$ cat config.mk
export PLATFORM = ihp-sg13g2
export DESIGN_NAME = cpu_sequencer
export DESIGN_NICKNAME = d
export VERILOG_FILES = /design/src/rtl/cpu_pkg.sv /design/src/rtl/mem_wait_timer.sv /design/src/rtl/cpu_sequencer.sv
export SDC_FILE = /design/constraint.sdc
export NUM_CORES = 1
export LEC_CHECK = 0
export CORE_MARGIN = 20
export CORE_UTILIZATION = 40
export DETAILED_ROUTE_END_ITERATION = 12
export DONT_BUFFER_PORTS = 1
export PLACE_DENSITY = 0.58
export SLEW_MARGIN = 40
export SYNTH_ARGS = -nofsm -noshare
export SYNTH_HDL_FRONTEND = slang
export SYNTH_HIERARCHICAL = 1
export SYNTH_SLANG_ARGS = --single-unit
$ cat constraint.sdc
create_clock -name clk -period 2.7 [get_ports clk]
set_clock_uncertainty 0.1 [all_clocks]
set_input_delay 0.135 -clock clk [delete_from_list [all_inputs] [get_ports clk]]
set_output_delay 0.135 -clock clk [all_outputs]
set_load 0.02 [all_outputs]
$ cat src/rtl/cpu_pkg.sv
// Shared definitions for the multi-cycle CPU sequencer: state encoding,
// opcode classes and instruction field positions.
package cpu_pkg;

  typedef enum logic [2:0] {
    S_IDLE   = 3'd0,
    S_FETCH  = 3'd1,
    S_DECODE = 3'd2,
    S_EXEC   = 3'd3,
    S_MEM    = 3'd4,
    S_WB     = 3'd5,
    S_HALT   = 3'd6,
    S_FAULT  = 3'd7
  } state_t;

  localparam logic [2:0] OP_MEM  = 3'd5;
  localparam logic [2:0] OP_NOP  = 3'd6;
  localparam logic [2:0] OP_HALT = 3'd7;

  localparam int OP_MSB   = 15;
  localparam int OP_LSB   = 13;
  localparam int FLAG_BIT = 0;

  function automatic logic [2:0] op_of(input logic [15:0] insn);
    return insn[OP_MSB:OP_LSB];
  endfunction

endpackage

$ cat src/rtl/mem_wait_timer.sv
// Wait counter shared by the instruction and data memory handshakes;
// flags a timeout when a request has gone TIMEOUT cycles without an ack.
module mem_wait_timer #(
  parameter int TIMEOUT = 15
) (
  input  logic clk,
  input  logic rst_n,
  input  logic start,
  input  logic busy,
  input  logic ack,
  output logic timeout
);

  logic [7:0] cnt;

  always_ff @(posedge clk or negedge rst_n) begin
    if (!rst_n)                     cnt <= '0;
    else if (start || !busy || ack) cnt <= '0;
    else                            cnt <= cnt + 8'd1;
  end

  // cnt holds the number of earlier unacked cycles, so this is the TIMEOUT-th one
  assign timeout = busy && !ack && (cnt == 8'(TIMEOUT - 1));

endmodule

$ cat src/rtl/cpu_sequencer.sv
// Multi-cycle control FSM: fetch/decode/exec/mem/wb sequencing with
// memory handshakes, instruction register, retire counter and timeout fault.
module cpu_sequencer
  import cpu_pkg::*;
#(
  parameter int PC_W     = 8,
  parameter int TIMEOUT  = 15,
  parameter int RETIRE_W = 16
) (
  input  logic                clk,
  input  logic                rst_n,
  input  logic                run,
  output logic                imem_req,
  output logic [PC_W-1:0]     imem_addr,
  input  logic                imem_ack,
  input  logic [15:0]         imem_rdata,
  output logic [15:0]         ir,
  output logic                dmem_req,
  output logic                dmem_we,
  input  logic                dmem_ack,
  output logic                alu_en,
  output logic                reg_we,
  output logic [PC_W-1:0]     pc,
  output logic [RETIRE_W-1:0] retired,
  output logic                halted,
  output logic                fault
);

  state_t     state, state_nx;
  logic [2:0] op;
  logic       retire;
  logic       wait_busy, wait_ack, wait_start, timeout;

  assign op = op_of(ir);

  assign wait_busy  = (state == S_FETCH) || (state == S_MEM);
  assign wait_ack   = (state == S_FETCH) ? imem_ack :
                      (state == S_MEM)   ? dmem_ack : 1'b0;
  assign wait_start = ((state_nx == S_FETCH) || (state_nx == S_MEM)) && (state_nx != state);

  mem_wait_timer #(.TIMEOUT(TIMEOUT)) u_timer (
    .clk     (clk),
    .rst_n   (rst_n),
    .start   (wait_start),
    .busy    (wait_busy),
    .ack     (wait_ack),
    .timeout (timeout)
  );

  always_comb begin
    state_nx = state;
    retire   = 1'b0;
    case (state)
      S_IDLE:   if (run) state_nx = S_FETCH;
      S_FETCH: begin
        if (imem_ack)     state_nx = S_DECODE;
        else if (timeout) state_nx = S_FAULT;
      end
      S_DECODE: begin
        if (op == OP_HALT) state_nx = S_HALT;
        else if (op == OP_NOP) begin
          retire   = 1'b1;
          state_nx = run ? S_FETCH : S_IDLE;
        end
        else state_nx = S_EXEC;
      end
      S_EXEC:   state_nx = (op == OP_MEM) ? S_MEM : S_WB;
      S_MEM: begin
        if (dmem_ack) begin
          if (ir[FLAG_BIT]) begin
            retire   = 1'b1;
            state_nx = run ? S_FETCH : S_IDLE;
          end
          else state_nx = S_WB;
        end
        else if (timeout) state_nx = S_FAULT;
      end
      S_WB: begin
        retire   = 1'b1;
        state_nx = run ? S_FETCH : S_IDLE;
      end
      default:  state_nx = state;  // HALT and FAULT only leave through reset
    endcase
  end

  always_ff @(posedge clk or negedge rst_n) begin
    if (!rst_n) begin
      state   <= S_IDLE;
      ir      <= '0;
      pc      <= '0;
      retired <= '0;
    end
    else begin
      state <= state_nx;
      if (state == S_FETCH && imem_ack) begin
        ir <= imem_rdata;
        pc <= pc + PC_W'(1);
      end
      if (retire && (retired != '1)) retired <= retired + RETIRE_W'(1);
    end
  end

  // Moore outputs straight from the state register, so reset clears them at once
  assign imem_req  = (state == S_FETCH);
  assign imem_addr = pc;
  assign dmem_req  = (state == S_MEM);
  assign dmem_we   = (state == S_MEM) && ir[FLAG_BIT];
  assign alu_en    = (state == S_EXEC);
  assign reg_we    = (state == S_WB);
  assign halted    = (state == S_HALT);
  assign fault     = (state == S_FAULT);

endmodule

==> summary.md <==
| Metric | Value |
|---|---|
| Clock network power share | 12.5% |
| WS Path Type | reg -> reg |
| Post-CTS setup buffer count | 0 |
| Seq/Total Area, Yosys | a little under three fifths |
| Hold Path Stages | 3 |
| Max-slew headroom | 85.4% |
| Fin crit period | approximately 2.3 ns |
| Die span in x | about 150 um |
| Achievable Freq | roughly 440 MHz |
| Share of post-route cells with drive strength above 1 | ~6.3% |
| Filler instances | 634 |
| Pint | 1670 uW |
| Cells after synthesis | 236 |
| First-pass iteration count of the detailed router | 4 |
| Synth area leaders | dfrbpq_1 (55%), mux2_1 (7.6%), xnor2_1 (5.1%) |
| Via density | about 6.2 |
| Final wirelength | about 8.3 mm |
| Antenna viol nets, final | 0 |
| DIE HEIGHT | 146 um |
| Worst Path Max Fanout | 8 |
| HPWL Detailed | 5.64 mm |
| GRT Residual Overflow | 0 |
| Top cells by count, synth | dfrbpq_1 (51), mux2_1 (19), nor2_1 (16), xnor2_1 (16), nand2_1 (15) |
| First-pass GRT wire length | 12.2 mm |
| Largest net degree at the start of global routing | 52 |
| Mapped cell area | 4530 um2 |
| Pwr dens | 471 nW/um2 |
| Leakage | 0.391 uW |
| Routed vias | 1676 |
| Worst Min Path Start | imem_ack |
| Worst r2r dst | u_timer/cnt[7] |
| Largest stage delay, worst path | 0.29 ns |
| Instance area after placement | 4430 um2 |
| Worst Hold Class | in -> reg |
| Vias in the first global route | roughly 1700 |
| Total negative setup slack | 0 ns |
| Initial DRC Count | just over 100 |
| TAP cells | 0 |
| Slew @ Worst Pin | 0.365 ns |
| Final instance area | 4970 um2 |
| Routability Congestion | 0.530 |
| Combinational power share | 19.6% |
| Cell type with the largest total area after synthesis | dfrbpq_1 |
| Max-fanout violation count | 0 |
| Synth top area share | between 50% and 60% |
| Worst skew pair latency | 0.23 ns |
| Worst Setup Start Kind | flip-flop |
| Number of library cell types mapped by synthesis | 33 |
| Row cnt | 27 |
| Metal3 global-route usage | 7.68% |
| Clk root buf | buf_4 |
| Ys flop type | dfrbpq_1 |
| Yosys reg bits | 51 |
| Status | finished, final reports clean |
| Crit end category | flip-flop |
| I/O Buffers | 0 |
| Max-slew violation count | 0 |
| Pwr Total | ~2300 uW |
| CP max stage cell | nor2_1 |
| Gr busiest metal | Metal2 |
| Critical Path RT | 2.71 ns |
| Core Area | 10800 um2 |
| Setup violations, final | 0 |
| Clk pin slew, worst setup/hold paths | roughly 0.050 ns |
| Hold EP | state[2] |
| Remaining DRCs | 0 |
| Synthesized area per cell | 19.2 um2 |
| Initial antenna violation count | 0 |
| Sequential power share | 67.8% |
| Clock buffer depth | 2 |
| Max-cap viol count | 0 |
| CTS Sinks | 51 |
| Critical path cell sequence | nand2b_1, nor2_1, or2_1, nand2b_1, nor4_1, nand4_1, and3_1, o21ai_1, mux2_1, or2_1, a21oi_1 |
| R2r startpoint | state[2] |
| WL per Instance | 30.8 um |
| Nets@finish | 287 |
| Sw Ratio | 28.6% |
| Metal2 Track Usage GR | 14.0% |
| Area Overhead vs Synth | 9.57% |
| P_sw | ~670 uW |
| R2R cell count | 11 |
| CTS tree | done |
| RSZ-0062 raised after global routing | false |
| I/O pin cnt | 76 |
| All-Layer GR Usage | 5.22% |
| Period utilization | between 80% and 90% |
| Arr. time, crit path | 2.30 ns |
| Global routing usage on Metal4 | 0.0216% |
| Internal reg-to-reg setup slack | 0.41 ns |
| CTS Buf Count | 9 |
| Count leader, synth | dfrbpq_1 |
| ANT cells | 0 |
| Initial Util | a little over two fifths |
| Yosys warns | 4 |
| Final Hold Fails | 0 |
| Die area | 21400 um2 |
| Worst IR Drop VDD | 3.44 mV |
| H-tree depth | 3 |
| Syn nets | 257 |
==> power groups by stage <==
stage,clock [uW],combinational (uW),sequential (uW)
CTS,306,455,1600
finish,293,459,1590
detailed placement,0,429,1610
global placement,0,426,1610
global route,332,508,1620
floorplan,0,400,1520
==> registers in the layout (all words and copies together), names as in the netlist <==
register and flops:
ir 16, retired 16, imem_addr 8, u_timer/cnt 8, state 3
==> worst max-delay path: cells and delay by family, from the launching register on <==
| family | cells | cell delay [ns] |
|---|---|---|
| compound gates | 2 | 0.20 |
| flops | 1 | 0.23 |
| simple gates | 8 | 1.46 |
| mux | 1 | 0.18 |
==> stage by stage <==
stage / util, % / hold WS, ns / setup WS, ns / cells
2_1_floorplan: - / 0.132 / 0.568 / 236
3_3_place_gp: 40.9 / 0.157 / 0.547 / 227
3_5_place_dp: 40.9 / 0.154 / 0.385 / 227
4_1_cts: 45.3 / 0.0240 / 0.367 / 260
5_1_grt: 45.9 / 0.0360 / 0.149 / 269
6_report: 45.9 / 0.0331 / 0.409 / 269
==> placed cells by master (no fill, tap or decap), drive strengths merged, types with 9 or more instances in the layout <==
master / count
a21oi: 11
buf: 26
dfrbpq: 51
dlygate4sd3: 19
inv: 12
mux2: 19
nand2: 15
nand2b: 9
nand3: 14
nor2: 18
xnor2: 16
==> per-layer routing <==
layer   routed length, um  vias to the layer above
Metal5                  0                        -
Metal4                 41                        0
Metal3               3530                       15
Metal2               4720                      762
Metal1                  -                      899
==> layout make-up <==
type / instances / area, um2 / area share (%)
repair buffers: 36 / 434 / 8.73
multi-input cells: 161 / 1840 / 37.0
clock inverters: 5 / 27.2 / 0.548
clock buffers: 9 / 131 / 2.63
flip-flops and latches: 51 / 2500 / 50.3
inverters: 7 / 39.9 / 0.804
==> timing repair <==
item	in CTS	in global routing
hold buffers	19	0
gates resized for setup	0	0
hold endpoints to repair	70	0
==> worst max-delay path by stage <==
stage	start	endpoint	depth (start not counted)
CTS	state[2]	u_timer/cnt[7]	11
global route	state[1]	u_timer/cnt[7]	13
finish	state[2]	u_timer/cnt[7]	11
floorplan	state[1]	u_timer/cnt[5]	15
detailed placement	state[2]	u_timer/cnt[7]	11
global placement	state[0]	u_timer/cnt[5]	11
==> cells by family (layout without fill, tap and decap cells) <==
family	Yosys count	after routing	synth area share [%]
XOR/XNOR	24	24	7.69
AO/OA/AOI/OAI	23	23	4.92
AND/OR/NAND/NOR	95	95	20.3
multiplexers	19	19	7.61
flip-flops	51	51	55.1
buffers and inverters	24	57	4.36
Note: power is estimated with default switching activity, not from simulation.
